### config.mk
export PLATFORM = ihp-sg13g2
export DESIGN_NAME = branch_seq_flat
export DESIGN_NICKNAME = d
export VERILOG_FILES = /design/src/rtl/branch_pkg.sv /design/src/rtl/branch_seq_if.sv /design/src/rtl/br_target_calc.sv /design/src/rtl/branch_seq.sv /design/src/flat_wrapper.sv
export SDC_FILE = /design/constraint.sdc
export NUM_CORES = 1
export LEC_CHECK = 0
export ABC_CLOCK_PERIOD_IN_PS = 3100
export BUFFER_PORTS_ARGS = -buffer_cell sg13g2_buf_2
export CAP_MARGIN = 25
export CORE_MARGIN = 22
export CORE_UTILIZATION = 58
export DETAILED_ROUTE_END_ITERATION = 10
export PLACE_DENSITY = 0.86
export SYNTH_ARGS = -nofsm -noshare
export SYNTH_HDL_FRONTEND = slang
export SYNTH_HIERARCHICAL = 1
export SYNTH_SLANG_ARGS = --single-unit
### constraint.sdc
create_clock -name clk -period 3.1 [get_ports clk]
set_clock_uncertainty 0.1 [all_clocks]
set_input_delay 0.155 -clock clk [delete_from_list [all_inputs] [get_ports clk]]
set_output_delay 0.155 -clock clk [all_outputs]
set_load 0.01 [all_outputs]
### src/rtl/branch_pkg.sv
// Shared encodings for the branch sequencer: CTI types, Bicc conditions,
// FSM states and the SPARC V8 condition evaluator.
package branch_pkg;

    typedef enum logic [1:0] {
        BrBicc = 2'b00,
        BrCall = 2'b01,
        BrJmpl = 2'b10,
        BrRsvd = 2'b11
    } br_type_e;

    typedef enum logic {
        StRun  = 1'b0,
        StTrap = 1'b1
    } state_e;

    typedef struct packed {
        logic n;
        logic z;
        logic v;
        logic c;
    } icc_t;

    localparam logic [3:0] CondBn   = 4'b0000;
    localparam logic [3:0] CondBe   = 4'b0001;
    localparam logic [3:0] CondBle  = 4'b0010;
    localparam logic [3:0] CondBl   = 4'b0011;
    localparam logic [3:0] CondBleu = 4'b0100;
    localparam logic [3:0] CondBcs  = 4'b0101;
    localparam logic [3:0] CondBneg = 4'b0110;
    localparam logic [3:0] CondBvs  = 4'b0111;
    localparam logic [3:0] CondBa   = 4'b1000;

    // Codes 1xxx are the complements of 0xxx, so only the low half is decoded.
    function automatic logic cond_eval(input logic [3:0] cond, input icc_t icc);
        logic base;
        case (cond[2:0])
            3'b000:  base = 1'b0;
            3'b001:  base = icc.z;
            3'b010:  base = icc.z | (icc.n ^ icc.v);
            3'b011:  base = icc.n ^ icc.v;
            3'b100:  base = icc.c | icc.z;
            3'b101:  base = icc.c;
            3'b110:  base = icc.n;
            default: base = icc.v;
        endcase
        return cond[3] ? ~base : base;
    endfunction

endpackage

### src/rtl/branch_seq_if.sv
// Fetch-advance / CTI request bus between the pipeline and the branch sequencer.
interface branch_seq_if;

    logic        adv;
    logic        br_valid;
    logic [1:0]  br_type;
    logic [3:0]  cond;
    logic        annul;
    logic [29:0] disp;
    logic [3:0]  icc;
    logic [31:0] jmpl_tgt;
    logic        trap_ack;

    logic [31:0] pc;
    logic [31:0] npc;
    logic        fetch_valid;
    logic        squash;
    logic        taken;
    logic        trap;

    modport master (
        output adv, br_valid, br_type, cond, annul, disp, icc, jmpl_tgt, trap_ack,
        input  pc, npc, fetch_valid, squash, taken, trap
    );

    modport slave (
        input  adv, br_valid, br_type, cond, annul, disp, icc, jmpl_tgt, trap_ack,
        output pc, npc, fetch_valid, squash, taken, trap
    );

endinterface

### src/rtl/br_target_calc.sv
// Combinational PC-relative target: Bicc uses a sign-extended disp22,
// CALL uses the full disp30; other types return pc unchanged.
module br_target_calc
    import branch_pkg::*;
(
    input  logic [31:0] pc,
    input  logic [29:0] disp,
    input  br_type_e    br_type,
    output logic [31:0] target
);

    logic [31:0] offset;

    // Select the word-scaled displacement for the CTI type.
    always_comb begin
        offset = '0;
        case (br_type)
            BrBicc:  offset = {{8{disp[21]}}, disp[21:0], 2'b00};
            BrCall:  offset = {disp, 2'b00};
            default: offset = '0;
        endcase
    end

    // Addition wraps modulo 2^32 by construction.
    assign target = pc + offset;

endmodule

### src/rtl/branch_seq.sv
// SPARC-style delayed-branch PC/nPC sequencer with annul handling and a
// misaligned-JMPL trap state.
module branch_seq
    import branch_pkg::*;
#(
    parameter logic [31:0] RESET_PC = 32'h0000_0000
) (
    input  logic         clk,
    input  logic         rst_n,
    branch_seq_if.slave  bus
);

    state_e      state_q, state_d;
    logic [31:0] pc_q, pc_d;
    logic [31:0] npc_q, npc_d;
    logic        fv_q, fv_d;
    logic        squash_q, squash_d;
    logic        taken_q, taken_d;

    br_type_e    br_kind;
    logic [31:0] target;
    logic [31:0] npc_inc;
    logic        is_cti;
    logic        bicc_tk;
    logic        uncond;

    assign br_kind = br_type_e'(bus.br_type);
    assign npc_inc = npc_q + 32'd4;
    // An annulled delay slot never executes, so a CTI sitting in it is ignored.
    assign is_cti  = bus.br_valid && !squash_q && (br_kind != BrRsvd);
    assign bicc_tk = cond_eval(bus.cond, icc_t'(bus.icc));
    assign uncond  = (bus.cond == CondBa) || (bus.cond == CondBn);

    br_target_calc u_target (
        .pc      (pc_q),
        .disp    (bus.disp),
        .br_type (br_kind),
        .target  (target)
    );

    // Next-state: sequential advance, CTI redirection, annul and trap entry/exit.
    always_comb begin
        state_d  = state_q;
        pc_d     = pc_q;
        npc_d    = npc_q;
        squash_d = squash_q;
        taken_d  = 1'b0;
        unique case (state_q)
            StRun: begin
                if (bus.adv) begin
                    pc_d     = npc_q;
                    npc_d    = npc_inc;
                    squash_d = 1'b0;
                    if (is_cti) begin
                        case (br_kind)
                            BrBicc: begin
                                if (bicc_tk) begin
                                    npc_d = target;
                                end
                                taken_d  = bicc_tk;
                                squash_d = bus.annul && (uncond || !bicc_tk);
                            end
                            BrCall: begin
                                npc_d   = target;
                                taken_d = 1'b1;
                            end
                            BrJmpl: begin
                                if (bus.jmpl_tgt[1:0] != 2'b00) begin
                                    pc_d     = pc_q;
                                    npc_d    = npc_q;
                                    squash_d = squash_q;
                                    state_d  = StTrap;
                                end else begin
                                    npc_d   = bus.jmpl_tgt;
                                    taken_d = 1'b1;
                                end
                            end
                            default: ;
                        endcase
                    end
                end
            end
            StTrap: begin
                if (bus.trap_ack) begin
                    state_d = StRun;
                end
            end
            default: state_d = StRun;
        endcase
        fv_d = (state_d == StRun);
    end

    // State register with asynchronous active-low reset.
    always_ff @(posedge clk or negedge rst_n) begin
        if (!rst_n) begin
            state_q  <= StRun;
            pc_q     <= RESET_PC;
            npc_q    <= RESET_PC + 32'd4;
            fv_q     <= 1'b0;
            squash_q <= 1'b0;
            taken_q  <= 1'b0;
        end else begin
            state_q  <= state_d;
            pc_q     <= pc_d;
            npc_q    <= npc_d;
            fv_q     <= fv_d;
            squash_q <= squash_d;
            taken_q  <= taken_d;
        end
    end

    assign bus.pc          = pc_q;
    assign bus.npc         = npc_q;
    assign bus.fetch_valid = fv_q;
    assign bus.squash      = squash_q;
    assign bus.taken       = taken_q;
    assign bus.trap        = (state_q == StTrap);

endmodule

### src/flat_wrapper.sv
// flat-port wrapper written by rule: the top's interface ports become plain ports
module branch_seq_flat import branch_pkg::*;
#(
    parameter logic [31:0] RESET_PC = 32'h0000_0000
)
  (clk, rst_n, bus_adv, bus_br_valid, bus_br_type, bus_cond, bus_annul, bus_disp, bus_icc, bus_jmpl_tgt, bus_trap_ack, bus_pc, bus_npc, bus_fetch_valid, bus_squash, bus_taken, bus_trap);
  branch_seq_if bus_i ();
  input  logic clk;
  input  logic rst_n;
  input wire logic [$bits(bus_i.adv)-1:0] bus_adv;
  input wire logic [$bits(bus_i.br_valid)-1:0] bus_br_valid;
  input wire logic [$bits(bus_i.br_type)-1:0] bus_br_type;
  input wire logic [$bits(bus_i.cond)-1:0] bus_cond;
  input wire logic [$bits(bus_i.annul)-1:0] bus_annul;
  input wire logic [$bits(bus_i.disp)-1:0] bus_disp;
  input wire logic [$bits(bus_i.icc)-1:0] bus_icc;
  input wire logic [$bits(bus_i.jmpl_tgt)-1:0] bus_jmpl_tgt;
  input wire logic [$bits(bus_i.trap_ack)-1:0] bus_trap_ack;
  output wire logic [$bits(bus_i.pc)-1:0] bus_pc;
  output wire logic [$bits(bus_i.npc)-1:0] bus_npc;
  output wire logic [$bits(bus_i.fetch_valid)-1:0] bus_fetch_valid;
  output wire logic [$bits(bus_i.squash)-1:0] bus_squash;
  output wire logic [$bits(bus_i.taken)-1:0] bus_taken;
  output wire logic [$bits(bus_i.trap)-1:0] bus_trap;
  assign bus_i.adv = bus_adv;
  assign bus_i.br_valid = bus_br_valid;
  assign bus_i.br_type = bus_br_type;
  assign bus_i.cond = bus_cond;
  assign bus_i.annul = bus_annul;
  assign bus_i.disp = bus_disp;
  assign bus_i.icc = bus_icc;
  assign bus_i.jmpl_tgt = bus_jmpl_tgt;
  assign bus_i.trap_ack = bus_trap_ack;
  assign bus_pc = bus_i.pc;
  assign bus_npc = bus_i.npc;
  assign bus_fetch_valid = bus_i.fetch_valid;
  assign bus_squash = bus_i.squash;
  assign bus_taken = bus_i.taken;
  assign bus_trap = bus_i.trap;
  branch_seq #(.RESET_PC(RESET_PC)) u_core (.clk(clk), .rst_n(rst_n), .bus(bus_i));
endmodule
### ihp-sg13g2_excerpts/config.mk
# Some lines of ihp-sg13g2/config.mk
# The design's config.mk overrides what is set with ?=.
export DONT_USE_CELLS += \
sg13g2_lgcp_1 \
sg13g2_sighold \
sg13g2_slgcp_1 \
sg13g2_dfrbp_2
export MIN_ROUTING_LAYER    ?= Metal2
export MAX_ROUTING_LAYER    ?= Metal5
### ihp-sg13g2_excerpts/tech.lef
# Some lines of ihp-sg13g2/lef/sg13g2_tech.lef
LAYER Metal2
  TYPE ROUTING ;
  DIRECTION VERTICAL ;
  PITCH 0.48 ;
  WIDTH 0.20 ;
END Metal2
LAYER Metal3
  TYPE ROUTING ;
  DIRECTION HORIZONTAL ;
  PITCH 0.42 ;
  WIDTH 0.20 ;
END Metal3
LAYER Metal4
  TYPE ROUTING ;
  DIRECTION VERTICAL ;
  PITCH 0.48 ;
  WIDTH 0.20 ;
END Metal4
LAYER Metal5
  TYPE ROUTING ;
  DIRECTION HORIZONTAL ;
  PITCH 0.42 ;
  WIDTH 0.20 ;
END Metal5
# Some lines of ihp-sg13g2/lef/sg13g2_stdcell.lef
SITE CoreSite
  CLASS CORE ;
  SIZE 0.48 BY 3.78 ;
END CoreSite
### ihp-sg13g2_excerpts/setRC.tcl
# Some lines of ihp-sg13g2/setRC.tcl
# kohm/um and pF/um, for estimates until the routed wires are extracted.
set_layer_rc -layer Metal2 -resistance 2.53519E-03 -capacitance 1.69121E-04
set_layer_rc -layer Metal3 -resistance 1.54329E-03 -capacitance 1.82832E-04
set_layer_rc -layer Metal4 -resistance 6.31424E-04 -capacitance 1.66454E-04
set_layer_rc -layer Metal5 -resistance 6.84051E-04 -capacitance 8.57431E-05
set_wire_rc -signal -resistance 2.07259E-03 -capacitance 1.73072E-04
set_wire_rc -clock -resistance 2.48603E-03 -capacitance 1.44812E-04
### ihp-sg13g2_excerpts/cells.lib
/* Excerpt of the cell library that the flow read, with its values unchanged. Cells: for some kinds
   of gate, the type with the most total area after synthesis of the first run. It also covers part
   of the worst setup path after synthesis of the first run. Delay tables are given for some arcs of
   that path. Further tables are examples, with their first few index points only. Everything else
   is left out. */
/* ihp-sg13g2/lib/sg13g2_stdcell_typ_1p20V_25C.lib */
library (sg13g2_stdcell_typ_1p20V_25C) {
  delay_model : table_lookup;
  capacitive_load_unit (1,pf);
  leakage_power_unit : "1pW";
  time_unit : "1ns";
  voltage_unit : "1V";
  nom_temperature : 25;
  nom_voltage : 1.2;
  operating_conditions (sg13g2_stdcell_typ_1p20V_25C) {
    process : 1;
    temperature : 25;
    voltage : 1.2;
  }
  lu_table_template (TIMING_DELAY_7x7ds1) {
    variable_1 : input_net_transition;
    variable_2 : total_output_net_capacitance;
  }
  power_lut_template (passive_POWER_7x1ds1) {
    variable_1 : input_transition_time;
  }
  cell (sg13g2_a21oi_1) {
    area : 9.072;
    pin (Y) {
      direction : "output";
      function : "!((A1*A2)+B1)";
      max_capacitance : 0.3;
      timing () {
        related_pin : "A2";
        timing_sense : negative_unate;
        timing_type : combinational;
        cell_rise (TIMING_DELAY_7x7ds1) {
          index_1 ("0.0186, 0.0966, 0.174, 0.3294, 0.6408, 1.263, 2.5074");
          index_2 ("0.001, 0.0234, 0.039, 0.0648, 0.108, 0.18, 0.3");
          values ( \
            "0.0549455, 0.186451, 0.276798, 0.42621, 0.675843, 1.09195, 1.7847", \
            "0.0831245, 0.219637, 0.310125, 0.459486, 0.709508, 1.12567, 1.81979", \
            "0.100136, 0.247476, 0.338835, 0.488364, 0.738427, 1.15533, 1.84734", \
            "0.12236, 0.296557, 0.393826, 0.546295, 0.796906, 1.21322, 1.90683", \
            "0.149599, 0.375366, 0.487611, 0.654506, 0.914106, 1.33362, 2.02739", \
            "0.180584, 0.486707, 0.627909, 0.826543, 1.11728, 1.56075, 2.26428", \
            "0.221985, 0.635455, 0.826465, 1.08257, 1.43728, 1.94731, 2.70578" \
          );
        }
      }
    }
    pin (A1) {
      direction : "input";
      capacitance : 0.00301392;
    }
    pin (A2) {
      direction : "input";
      capacitance : 0.00304949;
    }
    pin (B1) {
      direction : "input";
      capacitance : 0.00287829;
    }
  }
  cell (sg13g2_dfrbpq_1) {
    area : 48.9888;
    cell_leakage_power : 510.516;
    pin (Q) {
      direction : "output";
      function : "IQ";
      max_capacitance : 0.3;
      timing () {
        related_pin : "CLK";
        timing_sense : non_unate;
        timing_type : rising_edge;
        cell_fall (TIMING_DELAY_7x7ds1) {
          index_1 ("0.0186, 0.0966, 0.174, 0.3294, 0.6408, 1.263, 2.5074");
          index_2 ("0.001, 0.0234, 0.039, 0.0648, 0.108, 0.18, 0.3");
          values ( \
            "0.154285, 0.209118, 0.243731, 0.300859, 0.396453, 0.555453, 0.820278", \
            "0.191894, 0.246853, 0.281603, 0.338701, 0.434144, 0.593605, 0.857955", \
            "0.217177, 0.272107, 0.306819, 0.363899, 0.459339, 0.618299, 0.883161", \
            "0.253708, 0.308658, 0.343414, 0.400468, 0.495945, 0.654813, 0.919667", \
            "0.304544, 0.359502, 0.394272, 0.451322, 0.546755, 0.705678, 0.97054", \
            "0.373717, 0.428682, 0.463415, 0.520528, 0.615938, 0.774976, 1.03977", \
            "0.460282, 0.51517, 0.549932, 0.607023, 0.702482, 0.861511, 1.12629" \
          );
        }
      }
    }
    pin (CLK) {
      direction : "input";
      capacitance : 0.00276968;
      internal_power () {
        rise_power (passive_POWER_7x1ds1) {
          index_1 ("0.0186, 0.0966, 0.174");
          values ( \
            "0.0110468, 0.0106605, 0.0106869" \
          );
        }
      }
    }
    pin (D) {
      direction : "input";
      capacitance : 0.00141962;
    }
    pin (RESET_B) {
      direction : "input";
      capacitance : 0.00508666;
    }
    ff (IQ,IQN) {
      clear : "RESET_B'";
      clocked_on : "CLK";
      next_state : "D";
    }
  }
  cell (sg13g2_mux2_1) {
    area : 18.144;
    cell_leakage_power : 246.339;
    pin (X) {
      direction : "output";
      function : "(!S*A0)+(S*A1)";
      max_capacitance : 0.3;
    }
    pin (A0) {
      direction : "input";
      capacitance : 0.00278055;
    }
    pin (A1) {
      direction : "input";
      capacitance : 0.00288461;
    }
    pin (S) {
      direction : "input";
      capacitance : 0.00505031;
    }
  }
  cell (sg13g2_nand2_1) {
    area : 7.2576;
    cell_leakage_power : 81.2456;
    pin (Y) {
      direction : "output";
      function : "!(A*B)";
      max_capacitance : 0.3;
    }
    pin (A) {
      direction : "input";
      capacitance : 0.00288593;
    }
    pin (B) {
      direction : "input";
      capacitance : 0.00297812;
    }
  }
  cell (sg13g2_o21ai_1) {
    area : 9.072;
    cell_leakage_power : 126.64;
    pin (Y) {
      direction : "output";
      function : "!((A1+A2)*B1)";
      max_capacitance : 0.3;
    }
    pin (A1) {
      direction : "input";
      capacitance : 0.00337155;
    }
    pin (A2) {
      direction : "input";
      capacitance : 0.0033406;
    }
    pin (B1) {
      direction : "input";
      capacitance : 0.00320963;
    }
  }
  cell (sg13g2_xnor2_1) {
    area : 14.5152;
    cell_leakage_power : 194.767;
    pin (Y) {
      direction : "output";
      function : "!(A^B)";
      max_capacitance : 0.3;
    }
    pin (A) {
      direction : "input";
      capacitance : 0.00562179;
    }
    pin (B) {
      direction : "input";
      capacitance : 0.00508831;
    }
  }
}
=== The excerpt's cells in the synthesized netlist of the first run ===
{| class="wikitable"
|+ Cells by type
! library cell !! number !! area of all instances (µm²)
|-
| dfrbpq_1 || 68 || 3331.2
|-
| nand2_1 || 103 || 747.5
|-
| o21ai_1 || 80 || 725.8
|-
| xnor2_1 || 39 || 566.1
|-
| mux2_1 || 31 || 562.5
|-
| a21oi_1 || 53 || 480.8
|-
| types not in the excerpt (32) || 552 || 5552.3
|-
| all cells || 926 || 11966.2
|}

=== Slew, load and delay along the worst setup path after synthesis of the first run ===
Ideal clock, no wire load.

* Path kind: flip-flop to flip-flop
* Clock arrival at the launching flip-flop: 0.0000 ns

{| class="wikitable"
|+ Arcs
! library cell !! timing arc !! edge in and out !! slew at the input (ns) !! fanout !! load capacitance (pF) !! arc delay (ns) !! arrival at the output (ns)
|-
| dfrbpq_1 || CLK to Q || rise to fall || 0.0000 || 5 || 0.0268 || 0.2077 || 0.2077
|-
| nor2_2 || B to Y || fall to rise || 0.0889 || 3 || 0.0097 || 0.0807 || 0.2884
|-
| o21ai_1 || A2 to Y || rise to fall || 0.0688 || 5 || 0.0166 || 0.1253 || 0.4137
|-
| a221oi_1 || B2 to Y || fall to rise || 0.1154 || 4 || 0.0111 || 0.2328 || 0.6465
|-
| a21o_2 || A1 to X || rise to rise || 0.2094 || 3 || 0.0092 || 0.1747 || 0.8212
|-
| a221oi_1 || A1 to Y || rise to fall || 0.0428 || 2 || 0.0049 || 0.0803 || 0.9015
|-
| or3_1 || B to X || fall to fall || 0.0809 || 1 || 0.0036 || 0.1592 || 1.0607
|-
| buf_4 || A to X || fall to fall || 0.0361 || 6 || 0.0202 || 0.0842 || 1.1449
|-
| a221oi_1 || B2 to Y || fall to rise || 0.0309 || 2 || 0.0057 || 0.1538 || 1.2987
|-
| nand4_1 || D to Y || rise to fall || 0.1406 || 2 || 0.0083 || 0.1788 || 1.4775
|-
| o21ai_1 || A1 to Y || fall to rise || 0.1424 || 1 || 0.0027 || 0.1189 || 1.5964
|-
| a21o_1 || B1 to X || rise to rise || 0.0750 || 2 || 0.0054 || 0.0906 || 1.6870
|-
| nor2b_1 || B_N to Y || rise to rise || 0.0383 || 1 || 0.0032 || 0.0931 || 1.7801
|-
| a22oi_1 || B1 to Y || rise to fall || 0.0604 || 1 || 0.0030 || 0.0620 || 1.8421
|-
| a21oi_1 || A2 to Y || fall to rise || 0.0543 || 2 || 0.0059 || 0.0971 || 1.9392
|-
| a221oi_1 || B1 to Y || rise to fall || 0.0819 || 1 || 0.0030 || 0.0808 || 2.0200
|-
| nor3_1 || A to Y || fall to rise || 0.0717 || 1 || 0.0014 || 0.0978 || 2.1178
|}

* Data arrival time: 2.1178 ns
* Required time: 2.8698 ns
* Setup slack: 0.7520 ns

==> impl_results.md, run 1 <==
* Internal power at 3.14 mW
* Final Util at 70.9%
* Detail Placement HPWL at 24800 um
* Post-synth top flop: dfrbpq_1
* Worst vdd ir at 7100 uV
* MaxCap Viol Count at 0
* Post-synth top area share at 27.8%
* # nets final at 1189
* Crit path cell chain: nor2_2, o21ai_1, a221oi_1, a21o_2, a221oi_1, or3_1, a221oi_1, nand4_1, o21ai_1, a21o_1, nor2b_1, a22oi_1, a21oi_1, a221oi_1, nor3_1
* Place WS at 0.355 ns
* Worst Setup End Kind: flip-flop
* Setup TNS at 0 ns
* Antenna-violating nets left at 0
* Sequential share of the synthesized area at 27.8%
* # rows at 37
* Max incr delay on CP at 0.35 ns
* Vias in the first global route at 7323
* Largest area contributor in the netlist: dfrbpq_1
* Clock power frac at 23.6%
* Clock sink count at 68
* Storage element area at 0.00333 sq mm
* First-pass GRT wire length at 49700 um
* # diodes at 0
* First-pass DRT Iterations at 5
* Die Y at 188 um
* Clock buffer depth at 2
* Tot GR Track Use at 11.9%
* Port bufs at 145
* Psw at 1.62 mW
* Max frequency at 348 MHz
* Core box area at 0.0201 sq mm
* Post-synth net total at 1004
* Drt initial violations at 729
* Postcts setup bufs at 0
* Worst-path clk slew at 0.03 ns
* Largest net degree at the start of global routing at 17
* Worst skew pair latency at 0.29 ns
* Pleak at 464 nW
* Switching share of total power at 34.0%
* #FFs+latches synth at 68
* Final min period at 2.87 ns
* Crit share post-route at 92.6%
* # setup viols final at 0
* Pwr dens at 334 mW/mm^2
* Fin. Hold Viols at 0
* # fillers at 956
* GP Congestion at 0.566
* Mapped Cells at 926
* Status: finished with violations
* Dominant cells by area after synthesis: dfrbpq_1 (28%), nand2_1 (6.2%), o21ai_1 (6.1%), xnor2_1 (4.7%), mux2_1 (4.7%)
* Initial Utilization at 59.6%
* Worst slew margin at 79.5%
* Slowest library cell on the worst path: a221oi_1
* Distinct cells, synth at 38
* Avg Inst Size Synth at 12.9 sq um
* RSZ-0062 raised after global routing: no
* Violated checks: max-fanout violations
* Gate power share at 36.9%
* Initial antenna violation count at 0
* Area Overhead vs Synth at 19.0%
* DIE AREA at 0.0352 sq mm
* Synth Warn # at 5
* CP Class: reg -> reg
* Hold WC Path Type: in -> reg
* Tap Cells at 0
* CTS H-tree depth at 4
* Crit-path max FO at 6
* Drt wl/cell at 28.7 um
* CP dominant cell by count: a221oi_1
* Multi-input logic area at 0.00768 sq mm
* Total gr overflow at 0
* Io pins at 146
* Vias per cell at 6.89
* CTS Root Cell: buf_8
* CP arrival at 2.93 ns
* Flop pwr share at 39.5%
* Number of remaining DRC errors at 0
* Slew @ Worst Pin at 0.515 ns
* Vias at 7720
* Total CTS buffers at 17
* CTS tree: done
* Layout cell share with drive strength beyond 1 at 15.9%
* Drt total wl at 32200 um
* Worst Path Required at 3.16 ns
* CP startpoint kind: flip-flop
* Final setup margin at 0.229 ns
* Max-fanout violation count at 1
* Synthesized cell area at 0.0120 sq mm
* Final Max Tran Viols at 0
* Die width at 188 um
[state kept, by name (all words and copies together) (netlist names)]
register / flops
u_core/bus.fetch_valid: 1
u_core/bus.npc: 32
u_core/bus.pc: 32
u_core/bus.squash: 1
u_core/bus.taken: 1
u_core/bus.trap: 1
[layer usage]
metal | track usage [%] | vias to the layer above | part of all wire (%) | routed length [um]
Metal1 | - | 3710 | - | -
Metal4 | 0.365 | 14 | 7.4 | 2370
Metal2 | 30.2 | 3575 | 49 | 15700
Metal5 | 0 | - | 0.29 | 93
Metal3 | 18.5 | 421 | 44 | 14100
[cells by family (layout without fill, tap and decap cells)]
| group | after synthesis | count (layout) | share of synthesized area [%] |
|---|---|---|---|
| and+or+nand+nor | 427 | 427 | 32.2 |
| AOI/OAI and AO/OA | 228 | 228 | 20.0 |
| DFF | 68 | 68 | 27.8 |
| muxes | 32 | 32 | 4.87 |
| xor gates and xnor gates | 59 | 59 | 7.16 |
| buffers and inverters | 112 | 307 | 7.98 |
[per-stage QoR]
stage | instances | hold WS, ns | cell area (sq um) | power [mW]
after global routing | 1121 | 0.0222 | 14200 | 5.00
after floorplan | 926 | 0.152 | 12000 | 2.97
after detailed placement | 1072 | 0.197 | 13100 | 3.57
final | 1121 | 0.0179 | 14200 | 4.76
after global placement | 1072 | 0.188 | 13100 | 3.53
after CTS | 1121 | 0.00747 | 14200 | 4.73
[critical path: cells and delay by family, from the launching register on]
| family | cells | cell delay (ns) |
|---|---|---|
| simple gates | 5 | 0.78 |
| compound gates | 10 | 1.63 |
| flops | 1 | 0.22 |
[path summary, 6_finish.rpt]
path                                      end  cells after the start  slack (ns)              start
max reg2reg                u_core/bus.npc[24]                     15        0.23   u_core/bus.pc[3]
max in group asynchronous    u_core/bus.pc[9]                      5        1.70              rst_n
max                        u_core/bus.npc[24]                     15        0.23   u_core/bus.pc[3]
min reg2reg                 u_core/bus.npc[1]                      2        0.21  u_core/bus.npc[1]
min in group asynchronous   u_core/bus.npc[0]                      2        0.36              rst_n
min                         u_core/bus.npc[4]                      3        0.02    bus_jmpl_tgt[4]
[layout by cell type, fill, tap and decap left out, types with 13 or more instances in the layout]
| cell type | instances |
|---|---|
| inv_1 | 46 |
| or3_1 | 13 |
| or2_1 | 15 |
| dfrbpq_1 | 68 |
| nand2b_1 | 29 |
| nor3_1 | 33 |
| and2_1 | 29 |
| buf_1 | 75 |
| xor2_1 | 20 |
| buf_16 | 16 |
| nand3_1 | 41 |
| xnor2_1 | 39 |
| mux2_1 | 31 |
| a221oi_1 | 30 |
| a21o_1 | 21 |
| nor2b_1 | 28 |
| nand4_1 | 25 |
| buf_2 | 149 |
| nand2_1 | 103 |
| a21oi_1 | 53 |
| o21ai_1 | 80 |
| a22oi_1 | 43 |
| dlygate4sd3_1 | 20 |
| nor2_1 | 63 |
[final cells by class]
type	count	share of cell area, %
clock buffer	17	5.26
clock inverter	12	0.459
inverter	34	1.30
multi-input combinational	746	54.0
sequential	68	23.4
timing repair buffer	244	15.6
[power groups by stage]
stage / registers (mW) / logic (mW) / clock network [mW]
2_1_floorplan: 1.82 / 1.15 / 0
4_1_cts: 1.87 / 1.73 / 1.13
6_report: 1.88 / 1.75 / 1.12
3_3_place_gp: 1.87 / 1.66 / 0
5_1_grt: 1.92 / 1.91 / 1.17
3_5_place_dp: 1.88 / 1.69 / 0
[cell usage after synthesis (2+ instances only)]
cell      count
dfrbpq_1     68
inv_1        34
or3_1        13
nor2_1       63
a21o_1       21
xnor2_1      39
buf_8         4
and4_1        5
nor2b_1      28
or3_2         3
buf_4        14
or2_1        15
mux2_1       31
a221oi_1     30
xor2_1       20
buf_1        43
and3_1       12
nand2_1     103
nor3_2        2
nor3_1       33
nand2b_1     29
or4_1         6
nand3b_1      5
nand4_1      25
nor4_1       10
nand2_2       2
nand3_1      41
buf_2        16
and2_1       29
a21oi_1      53
a22oi_1      43
o21ai_1      80
[what timing repair did]
action                    4_1_cts  5_1_grt
hold buffers                   20        0
hold endpoints to repair       21        0
gates resized for setup         0        0
No activity file was read; power rests on OpenSTA's default activity.
==> run 2, diff against run 1 <==
REMOVE_ABC_BUFFERS = 1   (was not set)
==> impl_results.md, run 2 (synthesized netlist as in run 1, its figures left out) <==
* Startpoint of the worst-slack reg-to-reg timing path: u_core/bus.pc[3] (unchanged)
* Clock buffer depth at 2 (unchanged)
* Postcts setup bufs at 0 (unchanged)
* Worst-path clk slew at 0.03 ns (about the same)
* Total CTS buffers at 17 (unchanged)
* Final Max Tran Viols at 0 (unchanged)
* # nets final at 1188 (was 1189)
* CTS tree: done (unchanged)
* Clock sink count at 68 (unchanged)
* Worst vdd ir at 11300 uV (was 7100 uV)
* Hold path cells at 3 (unchanged)
* Initial Utilization at 59.6% (unchanged)
* Antenna-violating nets left at 0 (unchanged)
* Slowest library cell on the worst path: a221oi_1 (unchanged)
* Setup TNS at 0 ns (unchanged)
* Grt Metal2 use at 29.9% (was 30.2%)
* Final setup margin at 0.229 ns (about the same)
* Core box area at 0.0201 sq mm (unchanged)
* Io pins at 146 (unchanged)
* Crit-path max FO at 6 (unchanged)
* Commonest non-fill, non-tap cells in the layout: buf_2 (149), nand2_1 (103), o21ai_1 (80) (unchanged)
* Crit share post-route at 92.6% (about the same)
* Vias at 7820 (was 7720)
* Final min period at 2.87 ns (about the same)
* Hold_sp: bus_jmpl_tgt[14] (was bus_jmpl_tgt[4])
* CP dominant cell by count: a221oi_1 (unchanged)
* # rows at 37 (unchanged)
* Largest net degree at the start of global routing at 17 (unchanged)
* GRT Max-Usage Layer: Metal2 (unchanged)
* Hold WC Path Type: in -> reg (unchanged)
* Layout cell share with drive strength beyond 1 at 16.0% (was 15.9%)
* Tot GR Track Use at 12.0% (was 11.9%)
* Crit path cell chain: nor2_2, o21ai_1, a221oi_1, a21o_2, a221oi_1, or3_1, a221oi_1, nand4_1, o21ai_1, a21o_1, nor2b_1, a22oi_1, a21oi_1, a221oi_1, nor3_1 (unchanged)
* Max-fanout violation count at 1 (unchanged)
* Worst Path Required at 3.16 ns (about the same)
* # fillers at 988 (was 956)
* Vias in the first global route at 7470 (was 7323)
* Number of remaining DRC errors at 0 (unchanged)
* Worst hold slack at -0.00300 ns (was 0.0179 ns)
* Final Util at 70.9% (about the same)
* MaxCap Viol Count at 0 (unchanged)
* Worst Setup End Kind: flip-flop (unchanged)
* First-pass GRT wire length at 49900 um (was 49700 um)
* Tap Cells at 0 (unchanged)
* Worst Hold Path EP: u_core/bus.npc[14] (was u_core/bus.npc[4])
* RSZ-0062 raised after global routing: no (unchanged)
* GR Layer Usage Metal4 at 0.793% (was 0.365%)
* Initial antenna violation count at 0 (unchanged)
* Max frequency at 348 MHz (about the same)
* Slew @ Worst Pin at 0.446 ns (was 0.515 ns)
* Commonest non-fill, non-tap cell in the layout: buf_2 (unchanged)
* CP arrival at 2.93 ns (about the same)
* Pwr dens at 333 mW/mm^2 (was 334 mW/mm^2)
* Die Y at 188 um (unchanged)
* Area Overhead vs Synth at 18.9% (was 19.0%)
* Place WS at 0.297 ns (was 0.355 ns)
* Die width at 188 um (unchanged)
* CP startpoint kind: flip-flop (unchanged)
* DIE AREA at 0.0352 sq mm (unchanged)
* Overall power at 4.74 mW (was 4.76 mW)
* # diodes at 0 (unchanged)
* CP Class: reg -> reg (unchanged)
* Worst slew margin at 82.2% (was 79.5%)
* Port bufs at 145 (unchanged)
* Metal3 global-route usage at 18.7% (was 18.5%)
* R2R Path End: u_core/bus.npc[24] (unchanged)
* Drt total wl at 32100 um (was 32200 um)
* # setup viols final at 0 (unchanged)
* Vias per cell at 6.98 (was 6.89)
* Status: finished with violations (unchanged)
* Fin. Hold Viols at 1 (was 0)
* Pleak at 458 nW (was 464 nW)
* First-pass DRT Iterations at 5 (unchanged)
* Violated checks: negative hold slack, max-fanout violations (was max-fanout violations)
* Max incr delay on CP at 0.35 ns (about the same)
* Worst reg2reg path depth at 15 (unchanged)
* Detail Placement HPWL at 24700 um (was 24800 um)
* Drt wl/cell at 28.7 um (about the same)
* CTS Root Cell: buf_8 (unchanged)
* Total gr overflow at 0 (unchanged)
* Worst skew pair latency at 0.29 ns (about the same)
* GP Congestion at 0.575 (was 0.566)
* Drt initial violations at 760 (was 729)
* Reg2reg setup slack at 0.23 ns (about the same)
* CTS H-tree depth at 4 (unchanged)
## run 2: changes by cell type in the layout (fill, tap and decap cells not counted)
cell / change
buf_1: -1
a21oi_2: +1
a21oi_1: -1
## run 2: power breakdown
part | internal [mW] | switching, mW | total [mW]
combinational | 0.780 | 0.959 | 1.74
sequential | 1.57 | 0.293 | 1.87
clock | 0.783 | 0.352 | 1.14
total | 3.14 | 1.60 | 4.74
## run 2: worst max-delay path by stage
stage,cells after the start,startpoint,end
6_report,15,u_core/bus.pc[3],u_core/bus.npc[24]
5_1_grt,15,u_core/bus.pc[3],u_core/bus.npc[24]
4_1_cts,15,u_core/bus.pc[3],u_core/bus.npc[24]
3_5_place_dp,17,bus_br_type[1],u_core/bus.npc[24]
3_3_place_gp,17,bus_br_type[1],u_core/bus.npc[24]
2_1_floorplan,7,u_core/bus.squash,u_core/bus.npc[28]
## run 2: repair_timing
item | in CTS | in global routing
endpoints found under the setup margin | 0 | 1
hold endpoints to repair | 23 | 0
hold buffers | 20 | 0
gates resized for setup | 0 | 1
## run 2: cell type report
type / instances / area [sq um] / area share [%]
Multi-Input combinational cell: 746 / 7690 / 54.0
Sequential cell: 68 / 3330 / 23.4
Timing Repair Buffer: 243 / 2220 / 15.6
Inverter: 34 / 185 / 1.30
Clock buffer: 17 / 749 / 5.26
Clock inverter: 12 / 65.3 / 0.459
## run 2: metrics by stage
step	area [sq um]	instances	hold WS [ns]
floorplan	11200	848	0.152
global placement	13100	1071	0.197
detailed placement	13100	1071	0.197
CTS	14200	1120	0.000616
global route	14200	1120	0.00583
finish	14200	1120	-0.00300
## run 2: routing by layer
| metal | up-vias | wire [um] |
|---|---|---|
| Metal2 | 3597 | 15400 |
| Metal5 | - | 70 |
| Metal3 | 509 | 14000 |
| Metal1 | 3699 | - |
| Metal4 | 15 | 2630 |
## run 2: critical path: cells and delay by family (launching register included)
kind	cells	cell delay [ns]
AND/OR/NAND/NOR	5	0.79
AO/OA/AOI/OAI	10	1.63
flip-flops	1	0.22
==> run 3, diff against run 2 <==
ABC_AREA = 1   (was not set)
CORE_UTILIZATION = 56   (was 58)
CTS_BUF_LIST = sg13g2_buf_4 sg13g2_buf_8   (was not set)
==> impl_results.md, run 3 <==
* Detail Placement HPWL at 18700 um (was 24700 um)
* Total gr overflow at 0 (unchanged)
* Worst vdd ir at 3180 uV (was 11300 uV)
* Hold WC Path Type: in -> reg (unchanged)
* #FFs+latches synth at 68 (unchanged)
* Worst hold slack at 0.0293 ns (was -0.00300 ns)
* DIE AREA at 0.0299 sq mm (was 0.0352 sq mm)
* Largest area contributor in the netlist: dfrbpq_1 (unchanged)
* Reg2reg setup slack at 0.30 ns (was 0.23 ns)
* Wl on Metal2 at 11400 um (was 15400 um)
* MaxCap Viol Count at 0 (unchanged)
* Commonest non-fill, non-tap cell in the layout: buf_2 (unchanged)
* Layout cell share with drive strength beyond 1 at 21.4% (was 16.0%)
* Total CTS buffers at 17 (unchanged)
* Antenna-violating nets left at 0 (unchanged)
* Pleak at 355 nW (was 458 nW)
* Clock sink count at 68 (unchanged)
* Fin. Hold Viols at 0 (was 1)
* Port bufs at 145 (unchanged)
* CP startpoint kind: flip-flop (unchanged)
* Worst Path Required at 3.22 ns (was 3.16 ns)
* CP bufs+invs at 0 (unchanged)
* Metal4 wire length at 1130 um (was 2630 um)
* Drt initial violations at 423 (was 760)
* Largest net degree at the start of global routing at 17 (unchanged)
* # diodes at 0 (unchanged)
* Post-synth top flop: dfrbpq_1 (unchanged)
* Worst-path clk slew at 0.03 ns (about the same)
* CP dominant cell by count: nand2_2 (was a221oi_1)
* Mapped Cells at 760 (was 926)
* Violated checks: max-fanout violations (was negative hold slack, max-fanout violations)
* # rows at 33 (was 37)
* # setup viols final at 0 (unchanged)
* Clock buffer depth at 2 (unchanged)
* Drt total wl at 22900 um (was 32100 um)
* Vias per cell at 5.89 (was 6.98)
* Die width at 173 um (was 188 um)
* Count leader, synth: nand2_1 (unchanged)
* Crit share post-route at 90.2% (was 92.6%)
* Initial antenna violation count at 0 (unchanged)
* Dominant cells by area after synthesis: dfrbpq_1 (36%), nand2_1 (8.6%), o21ai_1 (7.1%), nor2_1 (6.5%), inv_1 (6.2%) (was dfrbpq_1 (28%), nand2_1 (6.2%), o21ai_1 (6.1%), xnor2_1 (4.7%), mux2_1 (4.7%))
* CTS Hold Bufs at 13 (was 20)
* Post-CTS resize count at 0 (unchanged)
* Worst slew margin at 84.3% (was 82.2%)
* Post-synth top area share at 35.8% (was 27.8%)
* Max frequency at 358 MHz (was 348 MHz)
* Io pins at 146 (unchanged)
* Top cells by count, synth: nand2_1 (110), inv_1 (106), nor2_1 (83), o21ai_1 (73), dfrbpq_1 (68) (was nand2_1 (103), o21ai_1 (80), dfrbpq_1 (68), nor2_1 (63), a21oi_1 (53))
* Number of remaining DRC errors at 0 (unchanged)
* Final min period at 2.80 ns (was 2.87 ns)
* # nets final at 1041 (was 1188)
* Worst skew pair latency at 0.34 ns (was 0.29 ns)
* Avg Inst Size Synth at 12.2 sq um (was 12.9 sq um)
* Slowest library cell on the worst path: dfrbpq_1 (was a221oi_1)
* First-pass DRT Iterations at 5 (unchanged)
* Synth Warn # at 5 (unchanged)
* Overall power at 3.26 mW (was 4.74 mW)
* Metal3 WL at 10400 um (was 14000 um)
* Commonest non-fill, non-tap cells in the layout: buf_2 (145), inv_1 (118), nand2_1 (110) (was buf_2 (149), nand2_1 (103), o21ai_1 (80))
* Sequential share of the synthesized area at 35.8% (was 27.8%)
* Tot GR Track Use at 10.2% (was 12.0%)
* Crit-path max FO at 4 (was 6)
* Slew @ Worst Pin at 0.394 ns (was 0.446 ns)
* Vias at 5733 (was 7820)
* Postcts setup bufs at 0 (unchanged)
* Drt wl/cell at 23.6 um (was 28.7 um)
* CP Class: reg -> reg (unchanged)
* RSZ-0062 raised after global routing: no (unchanged)
* Initial Utilization at 57.9% (was 59.6%)
* Vias in the first global route at 5626 (was 7470)
* Place WS at 0.248 ns (was 0.297 ns)
* Final Max Tran Viols at 0 (unchanged)
* Synthesized cell area at 0.00930 sq mm (was 0.0120 sq mm)
* Max incr delay on CP at 0.20 ns (was 0.35 ns)
* Die Y at 173 um (was 188 um)
* Distinct cells, synth at 30 (was 38)
* CTS tree: done (unchanged)
* Pwr dens at 285 mW/mm^2 (was 333 mW/mm^2)
* Max-fanout violation count at 1 (unchanged)
* Status: finished with violations (unchanged)
* # fillers at 823 (was 988)
* Worst Setup End Kind: flip-flop (unchanged)
* Final setup margin at 0.305 ns (was 0.229 ns)
* Tap Cells at 0 (unchanged)
* CTS Root Cell: buf_4 (was buf_8)
* CP arrival at 2.91 ns (was 2.93 ns)
* First-pass GRT wire length at 35400 um (was 49900 um)
* GP Congestion at 0.580 (was 0.575)
* Area Overhead vs Synth at 23.0% (was 18.9%)
* CTS H-tree depth at 4 (unchanged)
* Core box area at 0.0160 sq mm (was 0.0201 sq mm)
* Crit-path leading delay family: simple AND/OR/NAND/NOR gates (was compound AO/OA/AOI/OAI gates)
==> run 3: routing by layer <==
layer | track usage [%] | vias up | part of all wire [%]
Metal1 | - | 2959 | -
Metal2 | 25.3 | 2582 | 50
Metal3 | 16.3 | 190 | 45
Metal4 | 0.345 | 2 | 4.9
Metal5 | 0 | - | 0.0044
==> run 3: final cells by class <==
| cell class | instances | area (sq um) | share of cell area (%) |
|---|---|---|---|
| clock buffer | 17 | 392 | 3.43 |
| clock inverter | 12 | 65.3 | 0.572 |
| inverter | 108 | 606 | 5.30 |
| multi-input combinational | 552 | 5090 | 44.5 |
| sequential | 68 | 3330 | 29.1 |
| timing repair buffer | 216 | 1950 | 17.1 |
==> run 3: path summary, 6_finish.rpt <==
check	startpoint	to	depth (start not counted)
max	u_core/bus.pc[2]	u_core/bus.npc[30]	36
min	bus_jmpl_tgt[2]	u_core/bus.npc[2]	4
max reg2reg	u_core/bus.pc[2]	u_core/bus.npc[30]	36
min reg2reg	u_core/bus.pc[15]	u_core/bus.pc[15]	2
max in group asynchronous	rst_n	u_core/bus.pc[21]	5
min in group asynchronous	rst_n	u_core/bus.pc[5]	2
==> run 3: where the power goes <==
group | internal [mW] | switching [mW]
Combinational | 0.427 | 0.581
Clock | 0.400 | 0.262
Sequential | 1.46 | 0.126
Total | 2.29 | 0.969
==> run 3: worst register-to-register path: cells and delay by family, from the launching register on <==
kind | cells | stage delay [ns]
flip-flops | 1 | 0.20
AO/OA/AOI/OAI | 3 | 0.34
XOR/XNOR | 1 | 0.07
AND/OR/NAND/NOR | 32 | 1.95
==> run 3: cells by family after synthesis <==
family	count (synthesis)	synth area share [%]
XOR/XNOR	35	5.47
AND/OR/NAND/NOR	338	30.7
AO/OA/AOI/OAI	179	18.6
flip-flops	68	35.8
buffers and inverters	140	9.45
==> run 3: through the flow <==
step	cells	utilization [%]	setup TNS [ns]	area [sq um]
final	973	71.2	0	11400
after global routing	973	71.2	0	11400
after CTS	973	71.2	0	11400
after detailed placement	931	67.1	0	10800
after floorplan	728	-	-2.90	9020
after global placement	931	67.1	0	10800
